[src/rtl/sched_pkg.sv]
// Shared scheduling types and FP32 field constants for the score selection path.
package sched_pkg;

  typedef enum logic [1:0] {
    IDLE  = 2'd0,
    ISSUE = 2'd1,
    WAIT  = 2'd2,
    DONE  = 2'd3
  } state_e;

  localparam int          FP32_SIGN_BIT  = 31;
  localparam logic [7:0]  FP32_EXP_ONES  = 8'hFF;
  localparam logic [22:0] FP32_MANT_MASK = 23'h7F_FFFF;
  localparam logic [31:0] FP32_POS_ZERO  = 32'h0000_0000;

  function automatic logic fp32_is_nan(input logic [31:0] v);
    return (v[30:23] == FP32_EXP_ONES) && ((v[22:0] & FP32_MANT_MASK) != '0);
  endfunction

endpackage

[src/rtl/fp32_less_than.sv]
// Combinational FP32 a < b in sign-magnitude order; +0 and -0 compare equal.
// Latency: 0 cycles. Backpressure: none (pure function of a and b).
module fp32_less_than
  import sched_pkg::*;
(
  input  logic [31:0] a,
  input  logic [31:0] b,
  output logic        lt,
  output logic        a_nan
);

  logic [30:0] a_mag;
  logic [30:0] b_mag;
  logic        a_neg;
  logic        b_neg;

  always_comb begin
    a_mag = a[30:0];
    b_mag = b[30:0];
    a_neg = a[FP32_SIGN_BIT];
    b_neg = b[FP32_SIGN_BIT];
    a_nan = fp32_is_nan(a);
    lt    = 1'b0;
    // Two zeros of any sign are equal; otherwise the sign picks the magnitude order.
    if (!((a_mag == '0) && (b_mag == '0))) begin
      unique case ({a_neg, b_neg})
        2'b00:   lt = (a_mag < b_mag);
        2'b11:   lt = (a_mag > b_mag);
        2'b10:   lt = 1'b1;
        default: lt = 1'b0;
      endcase
    end
  end

endmodule

[src/rtl/score_select_arbiter.sv]
// Scans active task slots, requests one score per slot, returns the minimum-score slot.
// Latency: 1 + sum(1 + L_i) over active slots + 1 per inactive slot; result held until sel_rdy.
// Backpressure: sel_vld holds in DONE until sel_rdy; optional SCORE_TIMEOUT_EN bounds each WAIT.
module score_select_arbiter
  import sched_pkg::*;
#(
  parameter int NUM_TASKS      = 4,
  parameter int TASK_ID_WIDTH  = 2,
  parameter int SCORE_BITWIDTH = 32,
  parameter int TIMEOUT_CYCLES = 64
) (
  input  logic                      clk,
  input  logic                      reset_n,
  input  logic                      start,
  input  logic [NUM_TASKS-1:0]      task_active,
  output logic                      calc_mode,
  output logic                      calc_req_vld,
  output logic [TASK_ID_WIDTH-1:0]  calc_req_id,
  input  logic [SCORE_BITWIDTH-1:0] score_dat,
  input  logic                      score_vld,
  output logic                      sel_vld,
  input  logic                      sel_rdy,
  output logic [TASK_ID_WIDTH-1:0]  sel_id,
  output logic [SCORE_BITWIDTH-1:0] sel_score,
  output logic                      sel_none,
  output logic                      busy,
  output logic                      timeout_err
);

  if (NUM_TASKS < 2 || TASK_ID_WIDTH != $clog2(NUM_TASKS) ||
      SCORE_BITWIDTH != 32 || TIMEOUT_CYCLES < 1) begin : g_bad_params
    $error("score_select_arbiter: unsupported parameter set");
  end

  state_e                      state;
  logic [TASK_ID_WIDTH-1:0]    ptr;
  logic [NUM_TASKS-1:0]        mask;
  logic                        best_vld;
  logic [SCORE_BITWIDTH-1:0]   best_score;
  logic [TASK_ID_WIDTH-1:0]    best_id;

  logic                        cand_lt;
  logic                        cand_nan;
  logic                        to_fire;
  logic                        last;
  logic [TASK_ID_WIDTH-1:0]    ptr_inc;
  logic                        wait_done;
  logic                        upd;
  logic                        best_vld_nxt;
  logic [SCORE_BITWIDTH-1:0]   best_score_nxt;
  logic [TASK_ID_WIDTH-1:0]    best_id_nxt;
  logic [TASK_ID_WIDTH-1:0]    sel_id_nxt;
  logic [SCORE_BITWIDTH-1:0]   sel_score_nxt;

  assign calc_mode = 1'b1;

  fp32_less_than u_cmp (
    .a     (score_dat),
    .b     (best_score),
    .lt    (cand_lt),
    .a_nan (cand_nan)
  );

  always_comb begin
    last      = (ptr == TASK_ID_WIDTH'(NUM_TASKS - 1));
    ptr_inc   = ptr + TASK_ID_WIDTH'(1);
    wait_done = (state == WAIT) && (score_vld || to_fire);
    // Strict less-than keeps the earlier slot on ties; NaN never wins.
    upd       = (state == WAIT) && score_vld && !cand_nan && (!best_vld || cand_lt);
    best_vld_nxt   = best_vld | upd;
    best_score_nxt = upd ? score_dat : best_score;
    best_id_nxt    = upd ? ptr : best_id;
    sel_id_nxt     = best_vld_nxt ? best_id_nxt : '0;
    sel_score_nxt  = best_vld_nxt ? best_score_nxt : SCORE_BITWIDTH'(FP32_POS_ZERO);
  end

  always_ff @(posedge clk or negedge reset_n) begin
    if (!reset_n) begin
      state        <= IDLE;
      ptr          <= '0;
      mask         <= '0;
      best_vld     <= 1'b0;
      best_score   <= SCORE_BITWIDTH'(FP32_POS_ZERO);
      best_id      <= '0;
      calc_req_vld <= 1'b0;
      calc_req_id  <= '0;
      sel_vld      <= 1'b0;
      sel_id       <= '0;
      sel_score    <= '0;
      sel_none     <= 1'b0;
      busy         <= 1'b0;
    end else begin
      calc_req_vld <= 1'b0;
      unique case (state)
        IDLE: begin
          if (start) begin
            state        <= ISSUE;
            ptr          <= '0;
            mask         <= task_active;
            best_vld     <= 1'b0;
            best_score   <= SCORE_BITWIDTH'(FP32_POS_ZERO);
            best_id      <= '0;
            busy         <= 1'b1;
            calc_req_id  <= '0;
            calc_req_vld <= task_active[0];
          end
        end
        ISSUE, WAIT: begin
          best_vld   <= best_vld_nxt;
          best_score <= best_score_nxt;
          best_id    <= best_id_nxt;
          if (state == ISSUE && mask[ptr]) begin
            state <= WAIT;
          end else if (state == ISSUE || wait_done) begin
            if (last) begin
              state     <= DONE;
              sel_vld   <= 1'b1;
              sel_none  <= ~best_vld_nxt;
              sel_id    <= sel_id_nxt;
              sel_score <= sel_score_nxt;
            end else begin
              // Request pulse is registered here so it lines up with the ISSUE cycle of the next slot.
              state        <= ISSUE;
              ptr          <= ptr_inc;
              calc_req_id  <= ptr_inc;
              calc_req_vld <= mask[ptr_inc];
            end
          end
        end
        DONE: begin
          if (sel_rdy) begin
            state     <= IDLE;
            sel_vld   <= 1'b0;
            sel_none  <= 1'b0;
            sel_id    <= '0;
            sel_score <= '0;
            busy      <= 1'b0;
          end
        end
        default: state <= IDLE;
      endcase
    end
  end

`ifdef SCORE_TIMEOUT_EN
  localparam int TO_W = $clog2(TIMEOUT_CYCLES + 1);
  logic [TO_W-1:0] to_cnt;

  assign to_fire = (state == WAIT) && !score_vld && (to_cnt == TO_W'(TIMEOUT_CYCLES - 1));

  always_ff @(posedge clk or negedge reset_n) begin
    if (!reset_n) begin
      to_cnt      <= '0;
      timeout_err <= 1'b0;
    end else begin
      if (state == WAIT && !score_vld && !to_fire) to_cnt <= to_cnt + TO_W'(1);
      else                                         to_cnt <= '0;
      if (state == IDLE && start) timeout_err <= 1'b0;
      else if (to_fire)           timeout_err <= 1'b1;
    end
  end
`else
  assign to_fire     = 1'b0;
  assign timeout_err = 1'b0;
`endif

endmodule
[config.mk]
export PLATFORM = ihp-sg13g2
export DESIGN_NAME = score_select_arbiter
export DESIGN_NICKNAME = d
export VERILOG_FILES = /design/src/rtl/sched_pkg.sv /design/src/rtl/fp32_less_than.sv /design/src/rtl/score_select_arbiter.sv
export SDC_FILE = /design/constraint.sdc
export NUM_CORES = 1
export LEC_CHECK = 0
export BUFFER_PORTS_ARGS = -buffer_cell sg13g2_buf_2
export CAP_MARGIN = 40
export CORE_ASPECT_RATIO = 2
export CORE_MARGIN = 22
export CORE_UTILIZATION = 60
export CTS_CLUSTER_DIAMETER = 50
export DETAILED_ROUTE_END_ITERATION = 6
export PLACE_DENSITY_LB_ADDON = 0.15
export REMOVE_ABC_BUFFERS = 1
export SKIP_LAST_GASP = 1
export SLEW_MARGIN = 10
export SYNTH_ARGS = -nofsm -noshare
export SYNTH_HDL_FRONTEND = slang
export SYNTH_SLANG_ARGS = --single-unit
export TNS_END_PERCENT = 1
[constraint.sdc]
create_clock -name clk -period 3.48 [get_ports clk]
set_input_delay 0.522 -clock clk [delete_from_list [all_inputs] [get_ports clk]]
set_output_delay 0.522 -clock clk [all_outputs]
set_load 0.03 [all_outputs]
# [Word-level counts from Yosys, hierarchy flattened]
# Index checks and enable logic that the tools add are counted.
[word_totals] regBits=81 inputBits=41 out_inout_bits=42 wordCells=109
[classes] addsub=1 n_lt_le_gt_ge=4 n_eq_ne=14 muxes=51 bitwise=2 reduce_logical=25
[ops] op="$mux 32" n=7
[ops] op="$pmux 32 s2" n=2
[ops] op="$logic_not 31->1" n=2
[ops] op="$gt 31x31->1" n=1
[ops] op="$lt 31x31->1" n=1
[ops] op="$mux 2" n=14
[ops] op="$reduce_bool 23->1" n=1
[ops] op="$mux 1" n=16
[ops] op="$ne 2x2->1 const B" n=6
[ops] op="$pmux 2 s2" n=3
[ops] op="$eq 2x2->1 const B" n=5
[ops] op="$pmux 1 s2" n=5
[ops] op="$reduce_and 5->1" n=2
[ops] op="$eq 8x8->1 const B" n=1
[ops] op="$logic_and 1x1->1" n=6
[ops] op="$lt 2x3->1 const B" n=2
[ops] op="$pmux 2 s3" n=1
[ops] op="$reduce_and 3->1" n=2
[ops] op="$reduce_bool 2->1" n=3
[ops] op="$bmux 1 s2" n=2
[ops] op="$logic_not 2->1" n=2
[ops] op="$reduce_and 2->1" n=2
[ops] op="$ne 3x3->1 const B" n=1
[ops] op="$pmux 1 s3" n=1
[ops] op="other kinds (7)" n=9

# [Logic depth before layout (Yosys ltp)]
# Gate-level depths: netlist (run 1).
[depth] word_depth=11 depth_mapped=12 depth_no_buf=9

# [By module]
# Synthesis (run 1) repeated with hierarchy kept, for this count alone.
[unflattened] hier_cells=584 area_unflattened_um2=9095.3
[modules_own_cells] module="score_select_arbiter" n_inst=1 cells_per_inst=427 area_per_inst_um2=7562.3 seq_area_each_um2=3968.1
[modules_own_cells] module="fp32_less_than" n_inst=1 cells_per_inst=157 area_per_inst_um2=1533.1 seq_area_each_um2=0.0

# [Worst setup path before layout (run 1)]
# No wires, ideal clock.
[synth_timing] path_type="input to register" startpoint="in score_dat[1]" endpoint="reg sel_score[0]" setup_ps=126 arrival_time_ps=1903 required_time_ps=3354 setup_slack_ps=1451 cell_stages=12 n_path_buf=3 cell_sequence="buf_8 -> nor4_2 -> nand4_1 -> or2_1 -> a221oi_1 -> nand2_2 -> or4_1 -> nand3_1 -> buf_8 -> nand2_2 -> buf_8 -> o21ai_1"
[synth_via] elab_chain_cells=11 elab_cells_between_ends=19 cone_classes="order compare: 2; mux: 8; bitwise: 1; reduce/logical: 8"
[synth_rtl] item="from (decl)" line_no="score_select_arbiter.sv:19" text="input logic [SCORE_BITWIDTH-1:0] score_dat,"
[synth_rtl] item="$gt 31x31->1, or another cell as far along" line_no="fp32_less_than.sv:28" text="2'b11: lt = (a_mag > b_mag);"
[synth_rtl] item="$pmux 1 s3, or another cell as far along" line_no="fp32_less_than.sv:26" text="unique case ({a_neg, b_neg})"
[synth_rtl] item="$mux 1 / $logic_not 1->1 (equally long branches)" line_no="fp32_less_than.sv:25, score_select_arbiter.sv:69"
[synth_rtl] item="$logic_or 1x1->1 / $logic_and 1x1->1 (equally long branches)" line_no="score_select_arbiter.sv:69" text="upd = (state == WAIT) && score_vld && !cand_nan && (!best_vld || cand_lt);"
[synth_rtl] item="$logic_and 1x1->1 *" line_no="score_select_arbiter.sv:69"
[synth_rtl] item="$mux 32 / $or 1x1->1 (equally long branches)" line_no="score_select_arbiter.sv:71, score_select_arbiter.sv:70"
[synth_rtl] item="$mux 32 *" line_no="score_select_arbiter.sv:74" text="sel_score_nxt = best_vld_nxt ? best_score_nxt : SCORE_BITWIDTH'(FP32_POS_ZERO);"
[synth_rtl] item="$mux 32 *" line_no="score_select_arbiter.sv:115" text="if (last) begin"
[synth_rtl] item="$mux 32 *" line_no="score_select_arbiter.sv:114" text="end else if (state == ISSUE || wait_done) begin"
[synth_rtl] item="$mux 32 *" line_no="score_select_arbiter.sv:112" text="if (state == ISSUE && mask[ptr]) begin"
[synth_rtl] item="$pmux 32 s2 *" line_no="score_select_arbiter.sv:94" text="unique case (state)"
[synth_rtl] item="to (signal assigned)" line_no="score_select_arbiter.sv:120" text="sel_score <= sel_score_nxt;"
[synth_rtl] item="to (decl)" line_no="score_select_arbiter.sv:24" text="output logic [SCORE_BITWIDTH-1:0] sel_score,"
# Every way passes the cells marked *; elsewhere a longest branch is shown, timed or not. The select of a mux whose other input is x is not followed.
# A chain may end at the register's enable or synchronous reset.

# [Worst setup path in the final report (run 1)]
[layout_timing] startpoint="in score_dat[30]" endpoint="reg best_score[7]"
[layout_via] elab_chain_cells=7 elab_cells_between_ends=14 cone_classes="order compare: 2; eq/ne: 1; mux: 4; reduce/logical: 7"
[layout_rtl] item="$gt 31x31->1, or another cell as far along" line_no="fp32_less_than.sv:28"
[layout_rtl] item="$pmux 1 s3, or another cell as far along" line_no="fp32_less_than.sv:26"
[layout_rtl] item="$mux 1 / $logic_not 1->1 (equally long branches)" line_no="fp32_less_than.sv:25, score_select_arbiter.sv:69"
[layout_rtl] item="$logic_or 1x1->1 / $logic_and 1x1->1 (equally long branches)" line_no="score_select_arbiter.sv:69"
[layout_rtl] item="$logic_and 1x1->1 *" line_no="score_select_arbiter.sv:69"
[layout_rtl] item="$mux 32 *" line_no="score_select_arbiter.sv:71" text="best_score_nxt = upd ? score_dat : best_score;"
[layout_rtl] item="$pmux 32 s2 *" line_no="score_select_arbiter.sv:94"
[layout_rtl] item="to (signal assigned)" line_no="score_select_arbiter.sv:83" text="best_score <= SCORE_BITWIDTH'(FP32_POS_ZERO);"
[layout_rtl] item="to (signal assigned)" line_no="score_select_arbiter.sv:101" text="best_score <= SCORE_BITWIDTH'(FP32_POS_ZERO);"
[layout_rtl] item="to (signal assigned)" line_no="score_select_arbiter.sv:110" text="best_score <= best_score_nxt;"
[layout_rtl] item="to (decl)" line_no="score_select_arbiter.sv:39" text="logic [SCORE_BITWIDTH-1:0] best_score;"
# Every way passes the cells marked *; elsewhere a longest branch is shown, timed or not.

==> results of run 1 <==
## synthesized netlist by cell type (all sizes together)
master / count
inv: 47
nand2: 40
xor2: 2
mux2: 7
a21o: 13
xnor2: 11
a22oi: 40
and2: 7
a21oi: 12
nand3: 8
dfrbpq: 81
nor4: 20
a221oi: 11
and3: 5
tielo: 1
o21ai: 78
nor2b: 12
and4: 2
buf: 42
or4: 2
tiehi: 1
or2: 5
nor2: 10
nand4: 13
nand2b: 58
nor3: 12
## cell type report
class	instances	area (µm²)
tie	2	14.5
clock inverter	15	81.6
fill	678	4120
inverter	47	256
clock buffer	17	749
sequential	81	3970
multi-input combinational	368	3750
timing repair buffer	122	1030
## where the power goes
group | switching [mW] | internal [mW]
logic | 0.675 | 0.497
registers | 0.255 | 1.78
clock network | 0.309 | 0.700
total | 1.24 | 2.98
## metrics by stage
step / hold WS, ps / TNS, ps
2_1_floorplan: 277 / -9580
3_3_place_gp: 281 / 0
3_5_place_dp: 284 / 0
4_1_cts: 292 / 0
5_1_grt: 320 / 0
6_report: 290 / 0
## sequential cells by signal, indices dropped and copies added, names as in the netlist
| register | cells |
|---|---|
| mask | 4 |
| sel_id | 2 |
| sel_vld | 1 |
| ptr | 2 |
| sel_score | 32 |
| sel_none | 1 |
| best_score | 32 |
| best_id | 2 |
| calc_req_vld | 1 |
| busy | 1 |
| state | 2 |
| best_vld | 1 |
## per-layer routing
layer / vias up / part of all wire [%] / wire, µm
Metal3: 207 / 38 / 7210
Metal1: 2170 / - / -
Metal5: - / 0.011 / 2
Metal4: 2 / 7.3 / 1400
Metal2: 2037 / 55 / 10400
## worst register-to-register path, delay by kind of cell (launching register included)
kind	cells	stage delay (ps)
buffers and inverters	3	540
xor gates and xnor gates	1	120
DFF	1	240
AOI/OAI and AO/OA	2	200
and+or+nand+nor	5	1170
## final timing paths
| path | slack, ps | end | from | depth (start not counted) |
|---|---|---|---|---|
| min in group asynchronous | 440 | state[0] | reset_n | 1 |
| min reg2reg | 290 | sel_vld | sel_vld | 2 |
| max in group asynchronous | 2250 | sel_score[23] | reset_n | 4 |
| min | 290 | sel_vld | sel_vld | 2 |
| max reg2reg | 1070 | best_score[7] | best_score[30] | 11 |
| max | 990 | best_score[7] | score_dat[30] | 12 |
## logic make-up (layout without fill, tap and decap cells)
group	count (synthesis)	count (layout)	synth area share [%]
compound gates	154	154	18.5
xor+xnor	13	13	2.21
buf+inv	89	201	9.32
flops	81	81	46.6
mux	7	7	1.49
other cells	2	2	0.170
simple gates	194	194	21.8
## layout by cell type (no fill, tap or decap)
cell             instances
sg13g2_or4_1             2
sg13g2_nor4_2            2
sg13g2_nor2b_1          12
sg13g2_tielo             1
sg13g2_nand3_1           8
sg13g2_xor2_1            2
sg13g2_a21oi_1          12
sg13g2_nor4_1           18
sg13g2_o21ai_1          78
sg13g2_and4_1            2
sg13g2_and3_1            5
sg13g2_buf_8             1
sg13g2_nor2_1           10
sg13g2_nand2_1          38
sg13g2_buf_1            42
sg13g2_a221oi_1         11
sg13g2_a22oi_1          40
sg13g2_mux2_1            7
sg13g2_nand2b_1         58
sg13g2_nand2_2           2
sg13g2_buf_16           16
sg13g2_nor3_2            8
sg13g2_xnor2_1          11
sg13g2_a21o_1           13
sg13g2_dfrbpq_1         81
sg13g2_inv_1            62
sg13g2_or2_1             5
sg13g2_tiehi             1
sg13g2_nand4_1          13
sg13g2_buf_2            80
sg13g2_nor3_1            4
sg13g2_and2_1            7
==> reports/qor.yml, run 1 <==
clkLatencyLatePin_ps: 300
vias_in_the_first_global_route: 4163
final.setup_skew_ps: 4.11
crit_path_frequent_cell: "sg13g2_buf_1"
timing.setup.critical_path_class: "in -> reg"
grt.metal2_usage_pct: 28.1
core_area_um2: 14000
fp.dieArea_um2: 27300
critPathArrivalTime_ps: 2650
final_core_util_pct: 70.5
rel_slew_slack_pct: 88.3
timing.critical_path.buf_inv: 4
grt_antenna_before_repair: 0
post-synth-top-area-fraction_pct: 46.6
place_hpwl_mm: 15.2
placedInstanceArea_um2: 9020
nWellTaps: 0
stdcell_count: 652
busiest_layer: "Metal2"
setup_slack_ps: 993
ys_seq_elements: 81
setup_viol_count_final: 0
maxCapViolations: 0
cellPowerDensity_nw_per_um2: 429
synth_area_leader_cell: "sg13g2_dfrbpq_1"
global_route.usage.metal4_pct: 0.223
total_power_mw: 4.22
critical_path_peak_fanout: 8
postCtsSetupRepairBufs: 0
timing.critical_path.required_ps: 3640
num-nets-final: 680
floorplan.die.height_um: 213
master_cell_of_the_clock_root_buffer: "sg13g2_buf_8"
die-width_um: 128
std_cell_rows: 44
routed-via-count: 4416
violations: "fanout limit"
cp_cell_sequence: "buf_2 > xnor2_1 > nand4_1 > nor4_2 > nand4_1 > and3_1 > o21ai_1 > nand3_1 > buf_1 > buf_1 > buf_1 > o21ai_1"
grt_util_metal3_pct: 12.7
grt.total_usage_pct: 9.82
min-delay-path-class: "reg -> reg"
port_buffers: 80
clkTransAtPathRegs_ps: 30
cts_inserted_buffers: 17
max-vdd-ir-drop_uv: 5420
netlist_area_um2: 8530
postCtsResizedCells: 0
worst_setup_path_end_kind: "flop"
crit_slowest_cell: "sg13g2_nand3_1"
violation_count_after_the_first_detailed_route_iteration: 336
pin_count_of_the_biggest_net_entering_global_routing: 17
drcViolationCount: 0
finalCriticalPeriod_ps: 2490
synth.yosys.seq_area_share_pct: 46.6
worst_pin_slew_ps: 292
hold_buffer_count_at_cts: 0
grt_first_pass_wirelength_mm: 29.1
maxClockFrequency_mhz: 402
cts_tree: "done"
startpoint_type: "primary input"
area_growth_syn_to_layout_pct: 15.5
power.static_leakage_nw: 318
fin_crit_sh_pct: 71.5
ys.warnings.count: 1
hold_violations: 0
synth_area_per_cell_um2: 15.8
gr-total-overflow: 0
status: "finished, violations left"
stdcell_area_um2: 9850
final_antenna_net_count: 0
gp_congestion: 0.506
unrepaired_setup_endpoints_after_global_routing: "no"
timing_max_transition_violations_final: 0
fanout_violations: 1
placed_cells: 620
design.portCount: 83
drt_pre_antenna_iters: 4
avgRoutedWirePerCell_um: 29.2
number_of_h_tree_branching_levels: 4
synthTopCellsByArea: "sg13g2_dfrbpq_1 (47%), sg13g2_o21ai_1 (8.3%), sg13g2_nand2b_1 (6.2%), sg13g2_a22oi_1 (5.1%), sg13g2_nand2_1 (3.2%)"
dp_worst_setup_slack_ps: 747
totalWireLength_mm: 19.0
insertedDiodeCount: 0
synth_cells: 540
cp_slowest_stage_delay_ps: 300
vias_per_cell: 6.77
initial_core_utilization_pct: 61.0
worst_path_dominant_cell_family: "simple AND/OR/NAND/NOR gates"
drive_above_1_share_pct: 16.7
cts.sink_count: 81
synthDistinctLibCells: 32
max-clock-path-buffers: 2
Power figures use the tool's default switching activity.
==> run 2, diff against run 1 <==
--- a/config.mk
+++ b/config.mk
@@ -9,7 +9,7 @@
 export CAP_MARGIN = 40
 export CORE_ASPECT_RATIO = 2
 export CORE_MARGIN = 22
-export CORE_UTILIZATION = 60
+export CORE_UTILIZATION = 52
 export CTS_CLUSTER_DIAMETER = 50
 export DETAILED_ROUTE_END_ITERATION = 6
 export PLACE_DENSITY_LB_ADDON = 0.15
==> constraint.sdc (replaced) <==
create_clock -name clk -period 2.1 [get_ports clk]
set_input_delay 0.315 -clock clk [delete_from_list [all_inputs] [get_ports clk]]
set_output_delay 0.315 -clock clk [all_outputs]
set_load 0.03 [all_outputs]
==> run 2 against run 1 <==
  * The run still ends with fanout limit unresolved
  * Critical path depth is 2 lower
  * Via count rose by 0.70%
  * Flip-flop and latch count did not move
  * Wire length up 4.2%
  * First-iteration DRC count down 42%
  * Cell area is 3.5% higher
  * Global-route usage down 0.64 points
  * Sequential share of layout area shrank 1.3 points
  * Combinational power rose by 74%
  * Sequential power increased by 65%
  * Worst setup slack worse by 800 ps
==> reports/qor.yml, run 2 (synthesis gave the netlist of run 1 again) <==
cp_cell_sequence: "xnor2_1 > nand4_1 > nor4_2 > nand4_1 > and3_1 > o21ai_1 > nand3_1 > buf_2 > buf_1 > o21ai_1"
routed-via-count: 4447
violation_count_after_the_first_detailed_route_iteration: 195
dr_wl_metal4_mm: 1.55
insertedDiodeCount: 0
final.setup_skew_ps: 10.7
timing.critical_path.buf_inv: 2
dp_worst_setup_slack_ps: -98.0
pin_count_of_the_biggest_net_entering_global_routing: 17
hold_violations: 0
setup_slack_ps: 194
final_core_util_pct: 63.6
max-vdd-ir-drop_uv: 8300
maxClockFrequency_mhz: 525
crit_path_start: "best_score[27]"
power.static_leakage_nw: 426
clkLatencyLatePin_ps: 300
seqPwrFrac_pct: 47.5
violations: "fanout limit"
vias_per_cell: 6.51
timing.setup.critical_path_class: "reg -> reg"
place_hpwl_mm: 16.0
fanout_violations: 1
dr_wl_metal3_mm: 7.73
critical_path_peak_fanout: 7
cts.sink_count: 81
grt.total_usage_pct: 9.18
unrepaired_setup_endpoints_after_global_routing: "no"
cellPowerDensity_nw_per_um2: 695
internal_power_mw: 5.00
mostFrequentLayoutCells: "sg13g2_buf_2 (89), sg13g2_dfrbpq_1 (80), sg13g2_o21ai_1 (78)"
std_cell_rows: 47
grt_first_pass_wirelength_mm: 30.3
worst_pin_slew_ps: 257
critical_path_depth: 10
crit_slowest_cell: "sg13g2_dfrbpq_1"
placed_cells: 649
combinationalPowerShare_pct: 28.7
power.clock.fraction_pct: 23.9
worst_setup_path_end_kind: "flop"
drt_pre_antenna_iters: 4
design.portCount: 83
worst_r2r_endpoint: "best_score[3]"
final_antenna_net_count: 0
endpoint: "best_score[3]"
avgRoutedWirePerCell_um: 29.0
rel_slew_slack_pct: 89.7
route.layer.metal2.wl_mm: 10.5
maxCapViolations: 0
cts_tree: "done"
drcViolationCount: 0
area_growth_syn_to_layout_pct: 19.6
register_to_register_path_depth: 10
startpoint_type: "flop"
totalWireLength_mm: 19.8
status: "finished, violations left"
core_area_um2: 16000
cp_slowest_stage_delay_ps: 240
placedInstanceArea_um2: 9310
clkTransAtPathRegs_ps: 30
gr-total-overflow: 0
number_of_h_tree_branching_levels: 4
fp.dieArea_um2: 30300
max-clock-path-buffers: 2
vias_in_the_first_global_route: 4330
fin_crit_sh_pct: 90.8
stdcell_count: 683
top_regs: "best_score (32), sel_score (32), mask (4)"
cts_inserted_buffers: 17
worst_path_dominant_cell_family: "simple AND/OR/NAND/NOR gates"
drive_above_1_share_pct: 18.9
timing.critical_path.required_ps: 2260
timing_max_transition_violations_final: 0
total_power_mw: 7.08
min-delay-path-class: "in -> reg"
final_common_cell: "sg13g2_buf_2"
grt_antenna_before_repair: 0
die-width_um: 135
netSwitchingPower_mw: 2.08
master_cell_of_the_clock_root_buffer: "sg13g2_buf_8"
floorplan.die.height_um: 225
p_sw_share_pct: 29.4
initial_core_utilization_pct: 53.2
stdcell_area_um2: 10200
nWellTaps: 0
num-nets-final: 711
r2r_start: "best_score[27]"
gp_congestion: 0.516
setup_viol_count_final: 0
finalCriticalPeriod_ps: 1910
timing.reg2reg.setup_slack_ps: 190
port_buffers: 80
critPathArrivalTime_ps: 2070
## run 2: per-stage QoR
stage | hold slack [ps] | setup TNS (ps)
floorplan | 277 | -80850
global placement | 285 | -1460
detailed placement | 292 | -3110
CTS | 193 | 0
global route | 180 | 0
finish | 210 | 0
## run 2: repair_timing
item	in CTS	in global routing
hold buffers	0	0
setup buffers	0	2
endpoints found under the setup margin	0	60
resized for setup	0	5
## run 2: power groups by stage
| stage | sequential (mW) | clock (mW) | combinational, mW |
|---|---|---|---|
| after floorplan | 3.46 | 0 | 1.16 |
| after global placement | 3.36 | 0 | 1.97 |
| after detailed placement | 3.37 | 0 | 2.01 |
| after CTS | 3.36 | 1.72 | 2.03 |
| after global routing | 3.42 | 1.78 | 2.23 |
| final | 3.36 | 1.69 | 2.03 |
## run 2: cell type report
class	count	area [µm²]
fill	846	5840
sequential	81	3970
multi-input combinational	368	3780
timing repair buffer	153	1340
clock buffer	17	749
inverter	47	256
clock inverter	15	81.6
tie	2	14.5
## run 2: worst min-delay path by stage
stage / startpoint / cells past startpoint / end / slack (ps)
final: score_dat[14] / 3 / best_score[14] / 210
after floorplan: mask[0] / 2 / mask[0] / 280
after global placement: sel_vld / 2 / sel_vld / 290
after global routing: score_dat[14] / 3 / best_score[14] / 180
after CTS: task_active[0] / 3 / mask[0] / 190
after detailed placement: sel_vld / 2 / sel_vld / 290
## run 2: worst reg2reg max path, stage by stage (launching register included)
cell and delay [ps]:
sg13g2_dfrbpq_1 240, sg13g2_xnor2_1 120, sg13g2_nand4_1 180, sg13g2_nor4_2 220
sg13g2_nand4_1 200, sg13g2_and3_1 130, sg13g2_o21ai_1 70, sg13g2_nand3_1 180
sg13g2_buf_2 150, sg13g2_buf_1 140, sg13g2_o21ai_1 130
## run 2: routing by layer
metal   up-vias  GRT usage [%]  share of wire, %
Metal1     2237              -                 -
Metal2     2008           24.9                53
Metal3      199           12.5                39
Metal4        3          0.826               7.8
Metal5        -              0              0.18
==> run 3, diff against run 2 <==
--- a/config.mk
+++ b/config.mk
@@ -13,6 +13,7 @@
 export CTS_CLUSTER_DIAMETER = 50
 export DETAILED_ROUTE_END_ITERATION = 6
 export PLACE_DENSITY_LB_ADDON = 0.15
+export RECOVER_POWER = 50
 export REMOVE_ABC_BUFFERS = 1
 export SKIP_LAST_GASP = 1
 export SLEW_MARGIN = 10
==> run 3 against run 2 <==
  * The flow still finishes with violations (fanout limit)
  * Clock skew increased by 5.5 ps
  * Power decreased by 0.27%
  * Critical path depth increased by 2
  * Combinational power about the same
  * Cell area decreased by 0.32%
  * Core utilization decreased by 0.20 points
  * Critical path type unchanged
  * Largest power group unchanged
  * Highest routed layer unchanged
==> reports/qor.yml, run 3 (synthesis gave the netlist of run 1 again) <==
floorplan.die.height_um: 225
status: "finished, violations left"
mostFrequentLayoutCells: "sg13g2_dfrbpq_1 (80), sg13g2_o21ai_1 (78), sg13g2_buf_1 (76)"
vias_in_the_first_global_route: 4330
drt_pre_antenna_iters: 4
total_power_mw: 7.06
finalCriticalPeriod_ps: 1900
cp_cell_sequence: "buf_1 > inv_1 > a221oi_1 > a21oi_1 > nor2b_1 > or4_1 > or4_1 > nand3_1 > buf_4 > buf_1 > nand2_1 > o21ai_1"
place_hpwl_mm: 16.0
fp.dieArea_um2: 30300
nWellTaps: 0
cts_inserted_buffers: 17
cts_tree: "done"
unrepaired_setup_endpoints_after_global_routing: "no"
die-width_um: 135
worst_setup_path_end_kind: "flop"
gp_congestion: 0.516
hold_violations: 0
final.setup_skew_ps: 16.2
final_common_cell: "sg13g2_dfrbpq_1"
violations: "fanout limit"
route.layer.metal2.wl_mm: 10.5
dr_wl_metal3_mm: 7.70
pin_count_of_the_biggest_net_entering_global_routing: 17
final_core_util_pct: 63.4
std_cell_rows: 47
max-vdd-ir-drop_uv: 8280
rel_slew_slack_pct: 89.7
clkLatencyLatePin_ps: 300
totalWireLength_mm: 19.8
cp_slowest_stage_delay_ps: 250
drcViolationCount: 0
critical_path_peak_fanout: 8
timing.setup.critical_path_class: "reg -> reg"
power.static_leakage_nw: 425
grt_first_pass_wirelength_mm: 30.3
seqCellArea_um2: 3970
num-nets-final: 711
gr-total-overflow: 0
violation_count_after_the_first_detailed_route_iteration: 210
grt.total_usage_pct: 9.18
setup_viol_count_final: 0
maxCapViolations: 0
startpoint_type: "flop"
cellPowerDensity_nw_per_um2: 695
placedInstanceArea_um2: 9310
final_antenna_net_count: 0
cts.sink_count: 81
fin_crit_sh_pct: 90.4
clkTransAtPathRegs_ps: 30
timing_max_transition_violations_final: 0
number_of_h_tree_branching_levels: 4
crit_slowest_cell: "sg13g2_or4_1"
dr_wl_metal4_mm: 1.62
top_regs: "best_score (32), sel_score (32), mask (4)"
setup_slack_ps: 202
vias_per_cell: 6.50
timing.critical_path.required_ps: 2260
critPathArrivalTime_ps: 2060
maxClockFrequency_mhz: 527
dp_worst_setup_slack_ps: -98.0
grt_antenna_before_repair: 0
hold_buffer_count_at_cts: 0
setup-tns-final_ps: 0
fanout_violations: 1
initial_core_utilization_pct: 53.2
master_cell_of_the_clock_root_buffer: "sg13g2_buf_8"
worst_pin_slew_ps: 259
insertedDiodeCount: 0
min-delay-path-class: "in -> reg"
max-clock-path-buffers: 2
routed-via-count: 4439
design.portCount: 83
multi_input_comb_area_um2: 3780
layout.filler_cells: 855
stdcell_area_um2: 10200
area_growth_syn_to_layout_pct: 19.2
port_buffers: 80
core_area_um2: 16000
drive_above_1_share_pct: 16.3
avgRoutedWirePerCell_um: 29.0
-- run 3: changes by cell type in the layout (fill, tap and decap cells not counted) --
cell and change:
sg13g2_buf_1 +18, sg13g2_buf_2 -18
-- run 3: final cells by class --
cell class | count | share of cell area [%]
clock buffer | 17 | 7.38
clock inverter | 15 | 0.804
inverter | 47 | 2.52
multi-input combinational | 368 | 37.2
sequential | 81 | 39.1
tie | 2 | 0.143
timing repair buffer | 153 | 12.9
-- run 3: repair_timing --
action / 4_1_cts / 5_1_grt
setup endpoints to repair: 0 / 60
gates resized for setup: 0 / 5
setup buffers: 0 / 2
-- run 3: critical path: cells and delay by family (launching register included) --
family          cells  cell delay (ps)
flops               1              190
compound gates      3              300
buf+inv             4              530
simple gates        5              740
-- run 3: stage by stage --
stage	hold WS (ps)	instances
6_report	204	683
2_1_floorplan	277	498
4_1_cts	193	681
3_5_place_dp	292	649
5_1_grt	180	683
3_3_place_gp	285	649
-- run 3: routing by layer --
| metal | vias up | share of wire, % | global-route usage, % |
|---|---|---|---|
| Metal2 | 1995 | 53 | 24.9 |
| Metal3 | 205 | 39 | 12.5 |
| Metal1 | 2237 | - | - |
| Metal4 | 2 | 8.2 | 0.826 |
| Metal5 | - | 0.0050 | 0 |
-- run 3: final timing paths --
path	start	endpoint	slack, ps	depth (start not counted)
hold / removal	score_dat[14]	best_score[14]	200	3
min in group asynchronous	reset_n	sel_score[9]	390	1
max in group asynchronous	reset_n	best_score[16]	1160	3
setup / recovery	best_score[29]	best_score[16]	200	12
hold reg to reg	sel_vld	sel_vld	290	2
setup reg to reg	best_score[29]	best_score[16]	200	12
-- run 3: report_power, final --
group          internal (mW)  switching, mW
Combinational          0.860           1.15
Sequential              2.96          0.398
Clock                   1.16          0.530
